$ cat src/rtl/nor_chain_decoder_pkg.sv
// Shared types and constants for the NOR-chain decoder.
package nor_chain_decoder_pkg;

  localparam int CODE_W = 4;
  localparam int TGT_W  = 3;

  localparam logic [CODE_W-1:0] LAST_CODE = 4'hF;

  typedef enum logic [1:0] {
    IDLE,
    SCAN,
    EMIT,
    DONE
  } state_t;

endpackage

$ cat src/rtl/nor_chain_decoder_eval.sv
// Combinational model of the three-stage NOR cascade: code {a,b,c,d} -> {e,f,g}.
module nor_chain_eval
  import nor_chain_decoder_pkg::*;
(
  input  logic [CODE_W-1:0] code,
  output logic [TGT_W-1:0]  tgt
);

  logic e;
  logic f;
  logic g;

  assign e   = ~(code[3] | code[2]);
  assign f   = ~(e | code[1]);
  assign g   = ~(f | code[0]);
  assign tgt = {e, f, g};

endmodule

$ cat src/rtl/nor_chain_decoder.sv
// Scans all 16 input codes and streams those whose NOR-chain output equals the target.
// Optional match counter enabled by defining NOR_CHAIN_DECODER_MATCH_CNT_EN.
module nor_chain_decoder
  import nor_chain_decoder_pkg::*;
(
  input  logic              clk,
  input  logic              rst_n,
  input  logic              req_valid,
  output logic              req_ready,
  input  logic [TGT_W-1:0]  req_target,
  output logic              out_valid,
  input  logic              out_ready,
  output logic [CODE_W-1:0] out_code,
  output logic              done
`ifdef NOR_CHAIN_DECODER_MATCH_CNT_EN
  ,
  output logic [4:0]        match_cnt
`endif
);

  state_t             state;
  logic [CODE_W-1:0]  idx;
  logic [TGT_W-1:0]   target_q;
  logic [TGT_W-1:0]   eval_tgt;

  nor_chain_eval u_eval (
    .code (idx),
    .tgt  (eval_tgt)
  );

  assign req_ready = (state == IDLE);

  // idx keeps pointing at the emitted code during EMIT so the scan resumes after it
  always_ff @(posedge clk or negedge rst_n) begin
    if (!rst_n) begin
      state     <= IDLE;
      idx       <= '0;
      target_q  <= '0;
      out_valid <= 1'b0;
      out_code  <= '0;
      done      <= 1'b0;
    end else begin
      done <= 1'b0;
      case (state)
        IDLE: begin
          if (req_valid) begin
            target_q <= req_target;
            idx      <= '0;
            state    <= SCAN;
          end
        end
        SCAN: begin
          if (eval_tgt == target_q) begin
            out_code  <= idx;
            out_valid <= 1'b1;
            state     <= EMIT;
          end else if (idx == LAST_CODE) begin
            done  <= 1'b1;
            state <= DONE;
          end else begin
            idx <= idx + 1'b1;
          end
        end
        EMIT: begin
          if (out_ready) begin
            out_valid <= 1'b0;
            if (idx == LAST_CODE) begin
              done  <= 1'b1;
              state <= DONE;
            end else begin
              idx   <= idx + 1'b1;
              state <= SCAN;
            end
          end
        end
        DONE: begin
          state <= IDLE;
        end
        default: begin
          state <= IDLE;
        end
      endcase
    end
  end

`ifdef NOR_CHAIN_DECODER_MATCH_CNT_EN
  always_ff @(posedge clk or negedge rst_n) begin
    if (!rst_n) begin
      match_cnt <= '0;
    end else if (state == IDLE && req_valid) begin
      match_cnt <= '0;
    end else if (out_valid && out_ready) begin
      match_cnt <= match_cnt + 1'b1;
    end
  end
`endif

endmodule

$ cat config.mk
export PLATFORM = asap7
export DESIGN_NAME = nor_chain_decoder
export DESIGN_NICKNAME = d
export VERILOG_FILES = /design/src/rtl/nor_chain_decoder_pkg.sv /design/src/rtl/nor_chain_decoder_eval.sv /design/src/rtl/nor_chain_decoder.sv
export SDC_FILE = /design/constraint.sdc
export NUM_CORES = 1
export LEC_CHECK = 0
export BUFFER_PORTS_ARGS = -buffer_cell BUFx3_ASAP7_75t_R
export CORE_UTILIZATION = 56
export CORNER = WC
export DETAILED_ROUTE_END_ITERATION = 6
export PLACE_DENSITY_LB_ADDON = 0.2
export SLEW_MARGIN = 5
export SYNTH_ARGS = -nofsm -noshare
export SYNTH_HDL_FRONTEND = slang
export SYNTH_SLANG_ARGS = --single-unit
$ cat constraint.sdc
# times in ps, capacitances in fF
create_clock -name clk -period 470 [get_ports clk]
set_input_delay 94 -clock clk [delete_from_list [all_inputs] [get_ports clk]]
set_output_delay 94 -clock clk [all_outputs]
set_load 0.5 [all_outputs]
$ cat asap7_excerpts/config.mk
# Some lines of asap7/config.mk
# The design's config.mk overrides what is set with ?=.
export DONT_USE_CELLS          = *x1p*_ASAP7* *xp*_ASAP7*
export DONT_USE_CELLS          += SDF* ICG*
export MIN_ROUTING_LAYER       ?= M2
export MIN_CLK_ROUTING_LAYER   ?= M4
export MAX_ROUTING_LAYER       ?= M7
$ cat asap7_excerpts/tech.lef
# Some lines of asap7/lef/asap7_tech_1x_201209.lef
LAYER M1
  TYPE ROUTING ;
  DIRECTION VERTICAL ;
  PITCH 0.036 ;
  WIDTH 0.018 ;
END M1
LAYER M2
  TYPE ROUTING ;
  DIRECTION HORIZONTAL ;
  WIDTH 0.018 ;
  PITCH 0.045 0.036 ;
END M2
LAYER M3
  TYPE ROUTING ;
  DIRECTION VERTICAL ;
  PITCH 0.036 ;
  WIDTH 0.018 ;
END M3
LAYER M4
  TYPE ROUTING ;
  DIRECTION HORIZONTAL ;
  PITCH 0.048 ;
  WIDTH 0.024 ;
END M4
LAYER M5
  TYPE ROUTING ;
  DIRECTION VERTICAL ;
  PITCH 0.048 ;
  WIDTH 0.024 ;
END M5
LAYER M6
  TYPE ROUTING ;
  DIRECTION HORIZONTAL ;
  PITCH 0.064 ;
  WIDTH 0.032 ;
END M6
LAYER M7
  TYPE ROUTING ;
  DIRECTION VERTICAL ;
  PITCH 0.064 ;
  WIDTH 0.032 ;
  TYPE ROUTING ;
  DIRECTION VERTICAL ;
END M7
# Some lines of asap7/lef/asap7sc7p5t_28_R_1x_220121a.lef
SITE asap7sc7p5t
  CLASS CORE ;
  SIZE 0.054 BY 0.270 ;
END asap7sc7p5t
$ cat asap7_excerpts/setRC.tcl
# Some lines of asap7/setRC.tcl
# kohm/um and fF/um, for estimates until the routed wires are extracted.
set_layer_rc -layer M2 -resistance 4.62311E-02 -capacitance 1.84542E-01
set_layer_rc -layer M3 -resistance 3.63251E-02 -capacitance 1.53955E-01
set_layer_rc -layer M4 -resistance 2.03083E-02 -capacitance 1.89434E-01
set_layer_rc -layer M5 -resistance 1.93005E-02 -capacitance 1.71593E-01
set_layer_rc -layer M6 -resistance 1.18619E-02 -capacitance 1.76146E-01
set_layer_rc -layer M7 -resistance 1.25311E-02 -capacitance 1.47030E-01
set_wire_rc -signal -resistance 3.23151E-02 -capacitance 1.73323E-01
set_wire_rc -clock -resistance 5.13971E-02 -capacitance 1.44549E-01
$ cat asap7_excerpts/cells.lib
/* Excerpt of the cell library that the flow read, with its values unchanged. Cells: for some kinds
   of gate, the type with the most total area after synthesis (run 1). Some cells of the worst setup
   path after synthesis (run 1) are included. Some of that path's arcs have their delay table, in
   full. Of an arc's conditions, only those that set its delay on the path are kept. Units and
   nominal conditions, the same in each file, are given once. Everything else is left out. */
/* asap7/lib/NLDM/asap7sc7p5t_AO_RVT_SS_nldm_211120.lib.gz */
library (asap7sc7p5t_AO_RVT_SS_nldm_211120) {
  delay_model : table_lookup;
  capacitive_load_unit (1,ff);
  leakage_power_unit : "1pW";
  time_unit : "1ps";
  voltage_unit : "1V";
  nom_temperature : 100;
  nom_voltage : 0.63;
  operating_conditions (PVT_0P63V_100C) {
    process : 1;
    temperature : 100;
    voltage : 0.63;
  }
  lu_table_template (delay_template_7x7_x1) {
    variable_1 : input_net_transition;
    variable_2 : total_output_net_capacitance;
  }
  cell (AO21x1_ASAP7_75t_R) {
    area : 0.08748;
    leakage_power () {
      value : 1595.57;
    }
    pin (Y) {
      direction : output;
      function : "(A1 * A2) + (B)";
    }
    pin (A1) {
      direction : input;
      capacitance : 0.514506;
      rise_capacitance : 0.514506;
      fall_capacitance : 0.50706;
    }
    pin (A2) {
      direction : input;
      capacitance : 0.528252;
      rise_capacitance : 0.528014;
      fall_capacitance : 0.528252;
    }
    pin (B) {
      direction : input;
      capacitance : 0.529141;
      rise_capacitance : 0.525341;
      fall_capacitance : 0.529141;
    }
  }
  cell (AO32x1_ASAP7_75t_R) {
    area : 0.11664;
    pin (Y) {
      direction : output;
      function : "(A1 * A2 * A3) + (B1 * B2)";
      timing () {
        related_pin : "A3";
        timing_sense : positive_unate;
        timing_type : combinational;
        when : "(A1 * A2 * B1 * !B2)";
        cell_fall (delay_template_7x7_x1) {
          index_1 ("5, 10, 20, 40, 80, 160, 320");
          index_2 ("0.72, 1.44, 2.88, 5.76, 11.52, 23.04, 46.08");
          values ( \
            "44.4939, 49.8004, 58.4965, 73.722, 102.257, 158.285, 269.835", \
            "45.9461, 51.251, 59.9809, 75.2034, 103.741, 159.765, 271.318", \
            "48.4796, 53.771, 62.5539, 77.7741, 106.299, 162.331, 273.888", \
            "53.504, 58.8017, 67.57, 82.8114, 111.348, 167.387, 278.94", \
            "62.8079, 68.22, 76.9669, 92.2749, 120.799, 176.807, 288.352", \
            "76.1935, 81.9208, 91.1528, 106.802, 135.668, 191.775, 303.288", \
            "96.0535, 102.379, 112.27, 128.566, 157.689, 214.072, 325.856" \
          );
        }
      }
    }
    pin (A1) {
      direction : input;
      capacitance : 0.466978;
      rise_capacitance : 0.464106;
      fall_capacitance : 0.466978;
    }
    pin (A2) {
      direction : input;
      capacitance : 0.382854;
      rise_capacitance : 0.382854;
      fall_capacitance : 0.380172;
    }
    pin (A3) {
      direction : input;
      capacitance : 0.431154;
      rise_capacitance : 0.431154;
      fall_capacitance : 0.427334;
    }
    pin (B1) {
      direction : input;
      capacitance : 0.415392;
      rise_capacitance : 0.415392;
      fall_capacitance : 0.415157;
    }
    pin (B2) {
      direction : input;
      capacitance : 0.373094;
      rise_capacitance : 0.373094;
      fall_capacitance : 0.368904;
    }
  }
}
/* asap7/lib/NLDM/asap7sc7p5t_INVBUF_RVT_SS_nldm_220122.lib.gz */
library (asap7sc7p5t_INVBUF_RVT_SS_nldm_211120) {
  cell (INVx1_ASAP7_75t_R) {
    area : 0.04374;
    leakage_power () {
      value : 707.158;
    }
    pin (Y) {
      direction : output;
      function : "!A";
    }
    pin (A) {
      direction : input;
      capacitance : 0.578766;
      rise_capacitance : 0.578766;
      fall_capacitance : 0.578112;
    }
  }
}
/* asap7/lib/NLDM/asap7sc7p5t_SEQ_RVT_SS_nldm_220123.lib */
library (asap7sc7p5t_SEQ_RVT_SS_nldm_220123) {
  cell (DFFASRHQNx1_ASAP7_75t_R) {
    area : 0.37908;
    leakage_power () {
      value : 4004.39;
    }
    pin (QN) {
      direction : output;
      function : "IQN";
    }
    pin (CLK) {
      direction : input;
      capacitance : 0.433982;
      rise_capacitance : 0.433982;
      fall_capacitance : 0.433396;
    }
    pin (D) {
      direction : input;
      capacitance : 0.527811;
      rise_capacitance : 0.527811;
      fall_capacitance : 0.521693;
    }
    pin (RESETN) {
      direction : input;
      capacitance : 0.704025;
      rise_capacitance : 0.704025;
      fall_capacitance : 0.701066;
    }
    pin (SETN) {
      direction : input;
      capacitance : 1.02641;
      rise_capacitance : 1.02641;
      fall_capacitance : 1.0259;
    }
    ff (IQN,IQNN) {
      clear : "!SETN";
      clocked_on : "CLK";
      next_state : "!D";
      preset : "!RESETN";
    }
  }
}
/* asap7/lib/NLDM/asap7sc7p5t_SIMPLE_RVT_SS_nldm_211120.lib.gz */
library (asap7sc7p5t_SIMPLE_RVT_SS_nldm_211120) {
  lu_table_template (delay_template_7x7_x1) {
    variable_1 : input_net_transition;
    variable_2 : total_output_net_capacitance;
  }
  cell (NAND2x1_ASAP7_75t_R) {
    area : 0.08748;
    leakage_power () {
      value : 1019.9;
    }
    pin (Y) {
      direction : output;
      function : "(!A) + (!B)";
    }
    pin (A) {
      direction : input;
      capacitance : 0.924899;
      rise_capacitance : 0.924899;
      fall_capacitance : 0.89242;
    }
    pin (B) {
      direction : input;
      capacitance : 0.924444;
      rise_capacitance : 0.924352;
      fall_capacitance : 0.924444;
    }
  }
  cell (OR2x2_ASAP7_75t_R) {
    area : 0.08748;
    pin (Y) {
      direction : output;
      function : "(A) + (B)";
      timing () {
        related_pin : "B";
        timing_sense : positive_unate;
        timing_type : combinational;
        cell_fall (delay_template_7x7_x1) {
          index_1 ("5, 10, 20, 40, 80, 160, 320");
          index_2 ("1.44, 2.88, 5.76, 11.52, 23.04, 46.08, 92.16");
          values ( \
            "34.7275, 39.9326, 48.5445, 63.5951, 92.0088, 148.013, 259.644", \
            "35.9717, 41.1937, 49.8034, 64.8681, 93.2879, 149.302, 260.933", \
            "38.7949, 44.0292, 52.6406, 67.7275, 96.1593, 152.161, 263.814", \
            "45.0362, 50.2291, 58.7949, 73.7992, 102.232, 158.231, 269.898", \
            "54.9314, 60.3567, 69.2034, 84.3822, 112.741, 168.696, 280.325", \
            "68.0099, 73.7412, 82.8681, 98.4139, 127.151, 182.829, 294.345", \
            "84.452, 90.7767, 100.509, 116.217, 145.016, 201.208, 313.146" \
          );
        }
      }
    }
    pin (A) {
      direction : input;
      capacitance : 0.473034;
      rise_capacitance : 0.464643;
      fall_capacitance : 0.473034;
    }
    pin (B) {
      direction : input;
      capacitance : 0.486821;
      rise_capacitance : 0.486821;
      fall_capacitance : 0.485815;
    }
  }
}
## Yosys cells after proc, flatten, opt, wreduce, memory -nomap -nowiden

Index checks and enable logic that the tools add are counted.

| storage, ports and cells | value |
|---|---|
| flip-flop bits (word level) | 15 |
| input bits | 7 |
| output and inout port bits | 7 |
| word-level logic and storage cells | 49 |

| operators by class | value |
|---|---|
| $add $sub $neg | 1 |
| eq/ne operators | 10 |
| multiplexer cells | 18 |
| bitwise logic cells | 6 |
| reductions and logical operators | 8 |

Operators by type and width:

| kind | count |
|---|---|
| $mux 4 | 4 |
| $pmux 4 s3 | 1 |
| $mux 2 | 5 |
| $ne 2x2->1 const B | 4 |
| $pmux 2 s4 | 1 |
| $reduce_and 3->1 | 2 |
| $mux 1 | 5 |
| $add 4x1->4 const B | 1 |
| $eq 2x2->1 const B | 2 |
| $eq 4x4->1 const B | 1 |
| $pmux 1 s2 | 2 |
| $reduce_and 2->1 | 2 |
| $reduce_and 4->1 | 1 |
| $eq 3x3->1 | 1 |
| $ne 3x3->1 const B | 1 |
| $not 1->1 | 3 |
| $or 1x1->1 | 3 |
| $reduce_bool 3->1 | 1 |
| $eq 2x1->1 const B | 1 |
| $logic_not 2->1 | 1 |
| $reduce_bool 2->1 | 1 |

## Depth between registers and ports, before layout

Gate-level depths: netlist (run 1).

| logic depth | value |
|---|---|
| word-level depth | 9 |
| gate-level depth with buffers | 8 |
| mapped depth without buffers | 6 |

## By module

From an unflattened synthesis (run 1), not the netlist that was laid out.

| second synthesis, totals | value |
|---|---|
| cell total of the unflattened synthesis | 101 |
| area, all modules | 13.764 um^2 |

By module, submodules not included:

| module | instances | cells an instance | area an instance (um^2) | seq. area each (um^2) |
|---|---|---|---|---|
| nor_chain_decoder | 1 | 94 | 13.166 | 5.686 |
| nor_chain_eval | 1 | 7 | 0.598 | 0.000 |

## Least setup slack after synthesis (run 1)

No wires, ideal clock.

| path | value |
|---|---|
| path kind | register -> register |
| start | register idx[1] |
| end | register idx[1] |
| library setup time | 37.5 ps |
| arrival | 396.6 ps |
| data required time | 432.5 ps |
| path slack | 36.0 ps |
| stages on the path, launching flop included | 9 |
| path buffers | 2 |
| period minus slack after synthesis | 434.0 ps |
| cells stage by stage | DFFASRHQNx1 -> BUFx6f -> OR2x6 -> OR3x1 -> OR2x2 -> AO32x1 -> BUFx6f -> AO21x1 -> AOI21x1 |

| between the ends | value |
|---|---|
| cells in the longest elaborated chain, start to end | 7 |
| elaborated cells between the ends (all ways) | 13 |
| those cells by class | add/sub: 1; eq/ne: 3; mux: 4; bitwise: 4; reduce/logical: 1 |

RTL lines:

| element | RTL line | source |
|---|---|---|
| from (decl) | nor_chain_decoder.sv:22 | `logic [CODE_W-1:0] idx;` |
| from (signal assigned) | nor_chain_decoder.sv:61 | `idx <= idx + 1'b1;` |
| from (signal assigned) | nor_chain_decoder.sv:71 | `idx <= idx + 1'b1;` |
| parallel branches: the longest is 7 deep, another holds $add 4x1->4 | n/a |  |

Parallel ways; which one is timed is not known. The select of a mux whose other input is x is not followed.
A chain may end at the register's enable or synchronous reset.

## Worst setup path after layout (run 1)

Same ends and word-level chain as after synthesis.

## Use of the excerpt's cells after synthesis (run 1)

Cells by type:

| cell type | count | total area (um^2) |
|---|---|---|
| DFFASRHQNx1 | 15 | 5.686 |
| AO21x1 | 9 | 0.787 |
| NAND2x1 | 8 | 0.700 |
| INVx1 | 14 | 0.612 |
| OR2x2 | 2 | 0.175 |
| AO32x1 | 1 | 0.117 |
| types not in the excerpt (19) | 43 | 4.841 |
| all cells | 92 | 12.918 |

## Cell delays on the worst setup path before layout (run 1)

No wires, ideal clock.

| start of the path | value |
|---|---|
| path kind | register -> register |
| clock arrival at the launching flip-flop | 0.0 ps |

Arcs:

| cell type | pins | edges | input slew (ps) | fanout | load (fF) | arc delay (ps) |
|---|---|---|---|---|---|---|
| DFFASRHQNx1 | CLK->QN | rise->fall | 0.0 | 1 | 1.12 | 83.7 |
| BUFx6f | A->Y | fall->fall | 40.5 | 8 | 5.94 | 39.4 |
| OR2x6 | A->Y | fall->fall | 17.9 | 3 | 2.36 | 41.2 |
| OR3x1 | C->Y | fall->fall | 18.3 | 5 | 2.60 | 58.7 |
| OR2x2 | B->Y | fall->fall | 38.2 | 1 | 0.43 | 40.8 |
| AO32x1 | A3->Y | fall->fall | 12.9 | 1 | 1.12 | 49.6 |
| BUFx6f | A->Y | fall->fall | 22.8 | 6 | 5.54 | 32.9 |
| AO21x1 | A2->Y | fall->fall | 16.8 | 1 | 1.03 | 33.7 |
| AOI21x1 | A1->Y | fall->rise | 19.2 | 1 | 0.53 | 16.5 |

| end of the path | value |
|---|---|
| arrival | 396.6 ps |
| data required time | 432.5 ps |
| path slack | 36.0 ps |

==> results of run 1 <==
## synth_stat cells
| master | instances |
|---|---|
| OR3x1 | 3 |
| DFFASRHQNx1 | 15 |
| AO211x2 | 1 |
| AO22x1 | 1 |
| AOI21x1 | 3 |
| AO32x1 | 1 |
| XOR2x2 | 2 |
| AO21x2 | 3 |
| AND2x4 | 1 |
| NOR2x1 | 6 |
| OAI21x1 | 2 |
| NAND2x1 | 8 |
| BUFx6f | 2 |
| BUFx8 | 1 |
| AND2x2 | 2 |
| OA21x2 | 5 |
| BUFx2 | 2 |
| AOI22x1 | 1 |
| OR2x2 | 2 |
| AO21x1 | 9 |
| AND3x1 | 4 |
| INVx1 | 14 |
| NAND3x1 | 2 |
| OR2x6 | 1 |
| TIEHIx1 | 1 |
## kinds of logic (layout without fill, tap and decap cells)
family | after synthesis | after routing | share of synthesized area, %
buf+inv | 19 | 39 | 9.481
compound gates | 26 | 26 | 21.78
flops | 15 | 15 | 44.02
other cells | 1 | 15 | 0.3386
xor+xnor | 2 | 2 | 2.483
simple gates | 29 | 29 | 21.90
## critical path: stages, from the launching register on
cell         delay (ps)
DFFASRHQNx1         127
OR2x6                59
OR3x1                54
OR2x2                40
AO32x1               78
AO21x1               48
AOI21x1              17
## worst min path at each step
stage,startpoint,endpoint,slack (ps),cells past startpoint
2_1_floorplan,rst_n,done,66,0
3_3_place_gp,out_valid,out_valid,83,1
3_5_place_dp,out_valid,out_valid,84,1
4_1_cts,rst_n,idx[0],23,1
5_1_grt,rst_n,idx[0],20,1
6_report,rst_n,idx[0],23,1
## layout make-up
class | count | area share [%]
Clock buffer | 4 | 1.831
Inverter | 14 | 3.846
Multi-Input combinational cell | 57 | 37.45
Sequential cell | 15 | 35.71
Tap cell | 34 | 6.227
Tie cell | 15 | 4.121
Timing Repair Buffer | 21 | 10.81
## power by group
group / total [W] / switching, W / internal, W / leakage (nW)
Combinational: 0.000111 / 0.0000507 / 0.0000603 / 112
Clock: 0.0000156 / 0.00000886 / 0.00000672 / 3.77
Sequential: 0.0000617 / 0.0000133 / 0.0000484 / 34.8
Total: 0.000188 / 0.0000728 / 0.000115 / 150
## state kept, by name (all words and copies together), names as in the netlist
name,cells
out_code,4
target_q,3
done,1
out_valid,1
idx,4
state,2
## stage by stage
stage	utilization, %	hold slack, ps	total power (W)	cell area, um^2
floorplan	-	65.75	0.0001600	13.53
global placement	71.66	82.97	0.0001720	15.63
detailed placement	71.66	84.22	0.0001736	15.63
CTS	72.99	22.83	0.0001893	15.92
global route	72.99	19.67	0.0001966	15.92
finish	72.99	22.90	0.0001884	15.92
## layer usage
layer / track usage, % / wire length [um] / share of wire [%]
M7: 0 / 0 / 0
M2: 11.85 / 62 / 34
M5: 2.049 / 6 / 3.3
M4: 2.860 / 20 / 11
M3: 12.15 / 95 / 52
M6: 0 / 0 / 0
==> qor.csv, run 1 <==
stage,metric,value,unit
status,run status,finished clean,
routing,drt drc,0,
critical_path,launch point of the critical path,idx[1],
grt,GR Overflow Total,0,
logic_synthesis,Netlist cell types,25,
cts,"Setup Fix Bufs, Post-CTS",0,
finish,fin cells,160,
critical_path,CP arrival,487,ps
placement,hpwl dp,150.7,um
cts,CTS root buf,BUFx2,
finish,most frequent cells in the layout,"DFFASRHQNx1 (15), TIEHIx1 (15), INVx1 (14), BUFx3 (13), BUFx2 (12)",
critical_path,worst setup path endpoint,idx[1],
die,Placeable Area,21.81,um^2
routing,Antenna Nets Post-Route,0,
die,# rows,17,
placement,placed insts,156,
finish,fillers,116,
routing,Vias/cell,5.338,
logic_synthesis,mapped cell area,12.92,um^2
critical_path,Critical Path End Type,flip-flop,
timing,period utilisation layout,96.16,%
timing,RSZ-0062 raised after global routing,no,
timing,Finish-stage setup viols,0,
routing,DRT Pass-1 Iters,2,
logic_synthesis,"top cells by area, synth","DFFASRHQNx1 (44%), AO21x1 (6.1%), NAND2x1 (5.4%), INVx1 (4.7%), NOR2x1 (4.1%)",
finish,diodes inserted,0,
timing,setup_tns,0,ps
timing,Max-slew headroom,68.45,%
grt,largest net degree at the start of global routing,16,
finish,share of cells above drive strength 1,33.33,%
critical_path,Setup CP Type,reg2reg,
logic_synthesis,Cells after Synth,92,
cts,CTS Sinks,15,
timing,"Hold Vio Cnt, Final",0,
logic_synthesis,register area share after synthesis,44.02,%
cts,worst skew pair latency,63,ps
die,Die ar.,46.27,um^2
finish,multi-input combinational cell area,5.963,um^2
finish,Nets,134,
cts,post-CTS sizing,0,
cts,TritonCTS buffer count,3,
routing,DR iter-0 viols,13,
timing,Clock Skew,5.467,ps
critical_path,CP required,506,ps
logic_synthesis,Yosys top cell area share,44.02,%
die,effective utilization at floorplan,59.22,%
placement,dpl ws,20.25,ps
placement,GPL Wtd Cong,0.4724,
finish,FF/Latch Area,5.686,um^2
finish,Syn-to-layout area delta,23.25,%
flow_run,Max Cap Viol,0,
cts,"Reg clk slew, reported paths",40,ps
routing,WL/cell,1.144,um
timing,max-slew violation count,0,
critical_path,worst r2r dst,idx[1],
die,die span in y,6.802,um
timing,Final min period,451.9,ps
power,Peak VDD IR,4.468,mV
critical_path,R2R Path Start,idx[1],
cts,htree depth,1,
cts,CTS tree,built,
logic_synthesis,yosys warns,1,
logic_synthesis,post-synth top area cell,DFFASRHQNx1,
logic_synthesis,Mean Syn Cell Area,0.1404,um^2
grt,first-pass GRT wire length,339,um
placement,# port buffers,13,
grt,GRT Total Usage,5.900,%
logic_synthesis,#FFs+latches synth,15,
routing,DR vias,854,
critical_path,Worst R2R Path Depth,6,
cts,hold-fix buffer count after cts,0,
critical_path,CP max FO,6,
power,LEAKAGE,150.3,nW
timing,Final WS setup,18.06,ps
timing,actual slew at the worst max-slew pin,101.0,ps
die,Die W,6.802,um
cts,Clock Path Buffers,2,
critical_path,startpoint types,flip-flop,
power,pwr/cell area,11830,nW/um^2
routing,Total Wirelength,183,um
grt,vias in the first global route,846,
critical_path,Reg2Reg Setup Slack,18,ps
die,top-level port count,14,
min_path,Hold Crit Class,in2async,
timing,Highest Clock Rate,2213,MHz
No activity file was read; power rests on OpenSTA's default activity.
==> inputs of run 2 (changes only) <==
--- a/config.mk
+++ b/config.mk
@@ -6,7 +6,7 @@
 export NUM_CORES = 1
 export LEC_CHECK = 0
 export BUFFER_PORTS_ARGS = -buffer_cell BUFx3_ASAP7_75t_R
-export CORE_UTILIZATION = 56
+export CORE_UTILIZATION = 55
 export CORNER = WC
 export DETAILED_ROUTE_END_ITERATION = 6
 export PLACE_DENSITY_LB_ADDON = 0.2
==> run 2 against run 1 <==
Net effect: sequential power about the same; via count increased by 0.59%; count of clock-buffer cells in the layout unchanged; final cell count decreased by 0.63%; total power increased by 0.32%; final area decreased by 0.46%; worst setup slack got worse by 6.0 ps; maximum frequency decreased by 1.3%; global-route usage decreased by 0.17 points; sequential share of layout area increased by 0.16 points; critical endpoint unchanged; largest cell class unchanged.
==> qor.csv, run 2 (synthesized netlist as in run 1, its figures left out) <==
stage,metric,value,unit,change
status,run status,finished clean,,
cts,hold-fix buffer count after cts,0,,unchanged
power,pwr/cell area,11930,nW/um^2,+0.78%
critical_path,CP max FO,6,,unchanged
die,effective utilization at floorplan,58.56,%,-0.67 points
power,combinational share of power,59.3,%,+0.3 points
cts,CTS Sinks,15,,unchanged
critical_path,CP max stage cell,DFFASRHQNx1,,
power,Peak VDD IR,4.513,mV,+1.0%
timing,setup_tns,0,ps,unchanged
placement,hpwl dp,163.7,um,+8.6%
timing,Max-slew headroom,67.55,%,-0.90 points
routing,Total Wirelength,196,um,+7.1%
critical_path,Setup CP Type,reg2reg,,
die,Die W,6.846,um,+0.65%
placement,GPL Wtd Cong,0.5008,,+6.0%
cts,TritonCTS buffer count,3,,unchanged
finish,Syn-to-layout area delta,22.69,%,
power,Clk pwr share,8.2,%,about the same
cts,post-CTS sizing,0,,unchanged
routing,DR vias,859,,+0.59%
routing,WL/cell,1.233,um,+7.8%
cts,"Setup Fix Bufs, Post-CTS",0,,unchanged
cts,worst skew pair latency,61,ps,about the same
cts,CTS root buf,BUFx2,,
cts,Clock Path Buffers,2,,unchanged
routing,DRT Pass-1 Iters,2,,unchanged
critical_path,Critical Path End Type,flip-flop,,
timing,Worst Hold Margin,23.83,ps,+0.9342 ps
grt,largest net degree at the start of global routing,16,,unchanged
timing,Final min period,458.0,ps,+6.033 ps
finish,share of cells above drive strength 1,32.80,%,-0.53 points
power,LEAKAGE,148.6,nW,-1.1%
critical_path,max incr delay on CP,123,ps,-4 ps
grt,vias in the first global route,852,,+0.71%
timing,period utilisation layout,97.44,%,+1.3 points
cts,htree depth,1,,unchanged
flow_run,Max Cap Viol,0,,unchanged
timing,max-slew violation count,0,,unchanged
critical_path,CP required,505,ps,about the same
min_path,Hold Crit Class,in2async,,
timing,Highest Clock Rate,2184,MHz,-1.3%
finish,Largest regs,"idx: 4 flops, out_code: 4 flops, target_q: 3 flops",,
finish,Nets,133,,-0.75%
critical_path,startpoint types,flip-flop,,
critical_path,CP arrival,493,ps,+5 ps
routing,Vias/cell,5.403,,+1.2%
die,Placeable Area,22.06,um^2,+1.1%
timing,Finish-stage setup viols,0,,unchanged
critical_path,crit-path leading delay family,simple AND/OR/NAND/NOR gates,,
die,Die ar.,46.87,um^2,+1.3%
routing,Antenna Nets Post-Route,0,,unchanged
timing,Clock Skew,4.712,ps,-0.7544 ps
die,top-level port count,14,,unchanged
grt,GR Overflow Total,0,,unchanged
critical_path,"Buf+Inv Stages, Crit Path",0,,unchanged
power,Sw Share,38.88,%,+0.22 points
power,switching power total,0.00007348,W,+0.89%
finish,diodes inserted,0,,unchanged
grt,GRT Total Usage,5.732,%,-0.17 points
power,register share of total power,32.5,%,-0.2 points
timing,"Hold Vio Cnt, Final",0,,unchanged
routing,drt drc,0,,unchanged
cts,"Reg clk slew, reported paths",39,ps,about the same
finish,fillers,134,,+16%
power,Internal Pwr Total,0.0001154,W,about the same
placement,# port buffers,13,,unchanged
timing,actual slew at the worst max-slew pin,103.8,ps,+2.874 ps
cts,CTS tree,built,,
die,die span in y,6.846,um,+0.65%
timing,RSZ-0062 raised after global routing,no,,
critical_path,CP cell instances,OR2x6 -> OR3x1 -> OR2x2 -> AO32x1 -> AO21x1 -> AOI21x1,,
routing,DR iter-0 viols,7,,-6
grt,first-pass GRT wire length,355,um,+4.7%
die,# rows,17,,unchanged
finish,most frequent cells in the layout,"DFFASRHQNx1 (15), TIEHIx1 (15), INVx1 (14), BUFx3 (13), BUFx2 (11)",,
-- run 2: worst paths after layout --
check / startpoint / endpoint / slack [ps] / cells past startpoint
min in group clk: req_target[2] / target_q[2] / 55 / 2
setup reg to reg: idx[1] / idx[1] / 12 / 6
hold / removal: rst_n / target_q[0] / 24 / 1
hold reg to reg: out_valid / out_valid / 82 / 1
setup / recovery: idx[1] / idx[1] / 12 / 6
max in group asynchronous: rst_n / target_q[2] / 418 / 1
-- run 2: power by group through the flow --
stage / Combinational, W / Sequential (W) / Clock (W)
after floorplan: 0.0000987 / 0.0000613 / 0
after global placement: 0.000110 / 0.0000619 / 0
after detailed placement: 0.000112 / 0.0000623 / 0
after CTS: 0.000113 / 0.0000616 / 0.0000158
after global routing: 0.000119 / 0.0000626 / 0.0000164
final: 0.000112 / 0.0000615 / 0.0000154
-- run 2: area by class of cell --
| cell class | count | area (um^2) | area share [%] |
|---|---|---|---|
| Inverter | 14 | 0.6124 | 3.864 |
| Tap cell | 34 | 0.9914 | 6.256 |
| Sequential cell | 15 | 5.686 | 35.88 |
| Tie cell | 15 | 0.6561 | 4.140 |
| Timing Repair Buffer | 20 | 1.648 | 10.40 |
| Multi-Input combinational cell | 57 | 5.963 | 37.63 |
| Clock buffer | 4 | 0.2916 | 1.840 |
-- run 2: routing by layer --
metal	wire length [um]	GRT usage (%)	part of all wire, %
M7	0	0	0
M5	6	2.014	3.1
M6	0	0	0
M4	11	1.801	5.6
M2	70	11.54	36
M3	107	12.44	55
-- run 2: worst reg2reg max path, stage by stage, from the launching register on --
cell         delay [ps]
DFFASRHQNx1         123
OR2x6                57
OR3x1                61
OR2x2                43
AO32x1               80
AO21x1               49
AOI21x1              18
-- run 2: metrics by stage --
stage | power, W | cells | util [%] | cell area [um^2] | worst slack (ps)
global placement | 0.0001720 | 155 | 70.52 | 15.56 | 24.06
global route | 0.0001977 | 159 | 71.84 | 15.85 | 0.1334
CTS | 0.0001900 | 159 | 71.84 | 15.85 | 14.01
detailed placement | 0.0001745 | 155 | 70.52 | 15.56 | 16.00
finish | 0.0001890 | 159 | 71.84 | 15.85 | 12.03
floorplan | 0.0001600 | 106 | - | 13.53 | 35.96
==> inputs of run 3 (changes only) <==
--- a/config.mk
+++ b/config.mk
@@ -10,7 +10,7 @@
 export CORNER = WC
 export DETAILED_ROUTE_END_ITERATION = 6
 export PLACE_DENSITY_LB_ADDON = 0.2
-export SLEW_MARGIN = 5
+export SLEW_MARGIN = 20
 export SYNTH_ARGS = -nofsm -noshare
 export SYNTH_HDL_FRONTEND = slang
 export SYNTH_SLANG_ARGS = --single-unit
==> constraint.sdc (replaced) <==
# times in ps, capacitances in fF
create_clock -name clk -period 440 [get_ports clk]
set_input_delay 88 -clock clk [delete_from_list [all_inputs] [get_ports clk]]
set_output_delay 88 -clock clk [all_outputs]
set_load 0.5 [all_outputs]
==> run 3 against run 2 <==
Net effect: sequential share of layout area fell by 0.84 points; critical endpoint unchanged; register-to-register slack lost 4 ps; clock skew is 1.5 ps higher; clock power grew 49%; critical path type unchanged; count of clock-buffer cells in the layout did not move; non-clock buffer count increased by 3; combinational power increased by 11%; final cell count rose by 1.9%; maximum frequency up 6.1%.
==> qor.csv, run 3 (synthesized netlist as in run 1, its figures left out) <==
stage,metric,value,unit,change
die,Die ar.,46.87,um^2,unchanged
critical_path,Setup CP Type,reg2reg,,
power,pwr/cell area,13020,nW/um^2,+9.2%
routing,WL/cell,1.210,um,-1.9%
finish,fillers,122,,-9.0%
finish,diodes inserted,0,,unchanged
power,Peak VDD IR,4.653,mV,+3.1%
routing,drt drc,0,,unchanged
critical_path,worst setup path endpoint,idx[1],,
finish,most frequent cells in the layout,"DFFASRHQNx1 (15), TIEHIx1 (15), INVx1 (14), BUFx3 (14), BUFx2 (12)",,
grt,GR Overflow Total,0,,unchanged
timing,Clock Skew,6.223,ps,+1.511 ps
placement,placed insts,158,,+1.9%
die,Placeable Area,22.06,um^2,unchanged
timing,RSZ-0062 raised after global routing,no,,
finish,Largest regs,"idx: 4 flops, out_code: 4 flops, target_q: 3 flops",,
critical_path,Worst R2R Path Depth,7,,+1
min_path,Hold Crit Class,in2async,,
finish,Final Core Density,73.56,%,+1.7 points
cts,CTS tree,built,,
cts,CTS Sinks,15,,unchanged
cts,"Reg clk slew, reported paths",44,ps,+5 ps
critical_path,startpoint types,flip-flop,,
grt,first-pass GRT wire length,344,um,-3.1%
routing,WL M2,71,um,+1.4%
power,LEAKAGE,156.6,nW,+5.4%
critical_path,launch point of the critical path,idx[1],,
routing,Antenna Nets Post-Route,0,,unchanged
timing,Finish-stage setup viols,0,,unchanged
timing,setup_tns,0,ps,unchanged
placement,hpwl dp,157.2,um,-4.0%
die,top-level port count,14,,unchanged
die,die span in y,6.846,um,unchanged
critical_path,CP required,476,ps,-29 ps
critical_path,R2R Path Start,idx[1],,
timing,actual slew at the worst max-slew pin,101.0,ps,-2.847 ps
die,# rows,17,,unchanged
cts,CTS root buf,BUFx2,,
timing,Worst Hold Margin,15.21,ps,-8.619 ps
routing,Total Wirelength,196,um,unchanged
routing,M3 routed wirelength,103,um,-3.7%
power,"Power, Total",0.0002113,W,+12%
cts,worst skew pair latency,64,ps,+2 ps
die,effective utilization at floorplan,58.56,%,unchanged
timing,max-slew violation count,0,,unchanged
finish,Nets,136,,+2.3%
placement,# port buffers,13,,unchanged
timing,"Hold Vio Cnt, Final",0,,unchanged
routing,DR vias,847,,-1.4%
status,run status,finished clean,,
flow_run,Max Cap Viol,0,,unchanged
finish,share of cells above drive strength 1,35.16,%,+2.4 points
timing,Highest Clock Rate,2316,MHz,+6.1%
finish,Syn-to-layout area delta,25.62,%,
cts,TritonCTS buffer count,3,,unchanged
cts,Clock Path Buffers,2,,unchanged
cts,"Setup Fix Bufs, Post-CTS",0,,unchanged
die,Die W,6.846,um,unchanged
cts,htree depth,1,,unchanged
finish,fin cells,162,,+1.9%
routing,M4 wire length,13,um,+18%
placement,GPL Wtd Cong,0.5087,,+1.6%
timing,Final min period,431.8,ps,-26.14 ps
routing,DRT Pass-1 Iters,3,,+1
grt,largest net degree at the start of global routing,16,,unchanged
grt,vias in the first global route,828,,-2.8%
critical_path,worst r2r dst,idx[1],,
timing,period utilisation layout,98.14,%,+0.70 points
routing,DR iter-0 viols,2,,-5
critical_path,Critical Path End Type,flip-flop,,
routing,Vias/cell,5.228,,-3.2%
timing,Max-slew headroom,68.44,%,+0.89 points
critical_path,CP arrival,468,ps,-25 ps
critical_path,Reg2Reg Setup Slack,8,ps,-4 ps
grt,GRT Total Usage,5.473,%,-0.26 points
critical_path,CP max FO,6,,unchanged
[run 3: worst max-delay path: stages, from the launching register on]
cell and delay [ps]:
DFFASRHQNx1 111, BUFx3 43, XOR2x2 50, NAND3x1 16
AO22x1 47, AO32x2 77, AO21x1 43, AOI21x1 17
[run 3: cell type report]
type	instances	area, um^2	share of cell area, %
multi-input cells	57	5.978	36.84
flip-flops and latches	15	5.686	35.04
repair buffers	23	1.881	11.59
well taps	34	0.9914	6.110
tie cells	15	0.6561	4.043
inverters	14	0.6124	3.774
clock buffers	4	0.4228	2.606
[run 3: how the worst min path moves through the flow]
stage                     startpoint          end  slack, ps  depth (start not counted)
after global routing           rst_n       idx[0]         13                          1
final                          rst_n  target_q[0]         15                          1
after floorplan                rst_n         done         60                          0
after CTS                      rst_n       idx[0]         15                          1
after detailed placement   out_valid    out_valid         88                          1
after global placement     out_valid    out_valid         83                          1
[run 3: stage by stage]
stage          setup WS, ps  area [um^2]
2_1_floorplan         5.963        13.53
4_1_cts               4.861        16.21
3_3_place_gp          4.055        15.78
3_5_place_dp         -2.508        15.78
6_report              8.165        16.23
5_1_grt               1.326        16.23
[run 3: layer usage]
layer	GRT usage, %	share of wire, %	vias to the layer above
M7	0	0	-
M6	0	0	0
M5	2.102	3.6	0
M4	1.715	6.6	9
M3	12.31	53	37
M2	10.33	36	449
M1	-	-	352
[run 3: timing repair]
item / CTS / global route
setup endpoints to repair: 4 / 1
resized for setup: 1 / 1
hold buffers: 0 / 0
pin swaps: 0 / 1
[run 3: power breakdown]
| group | internal, W | switching (W) |
|---|---|---|
| clock network | 0.0000129 | 0.0000101 |
| logic | 0.0000671 | 0.0000572 |
| registers | 0.0000516 | 0.0000123 |
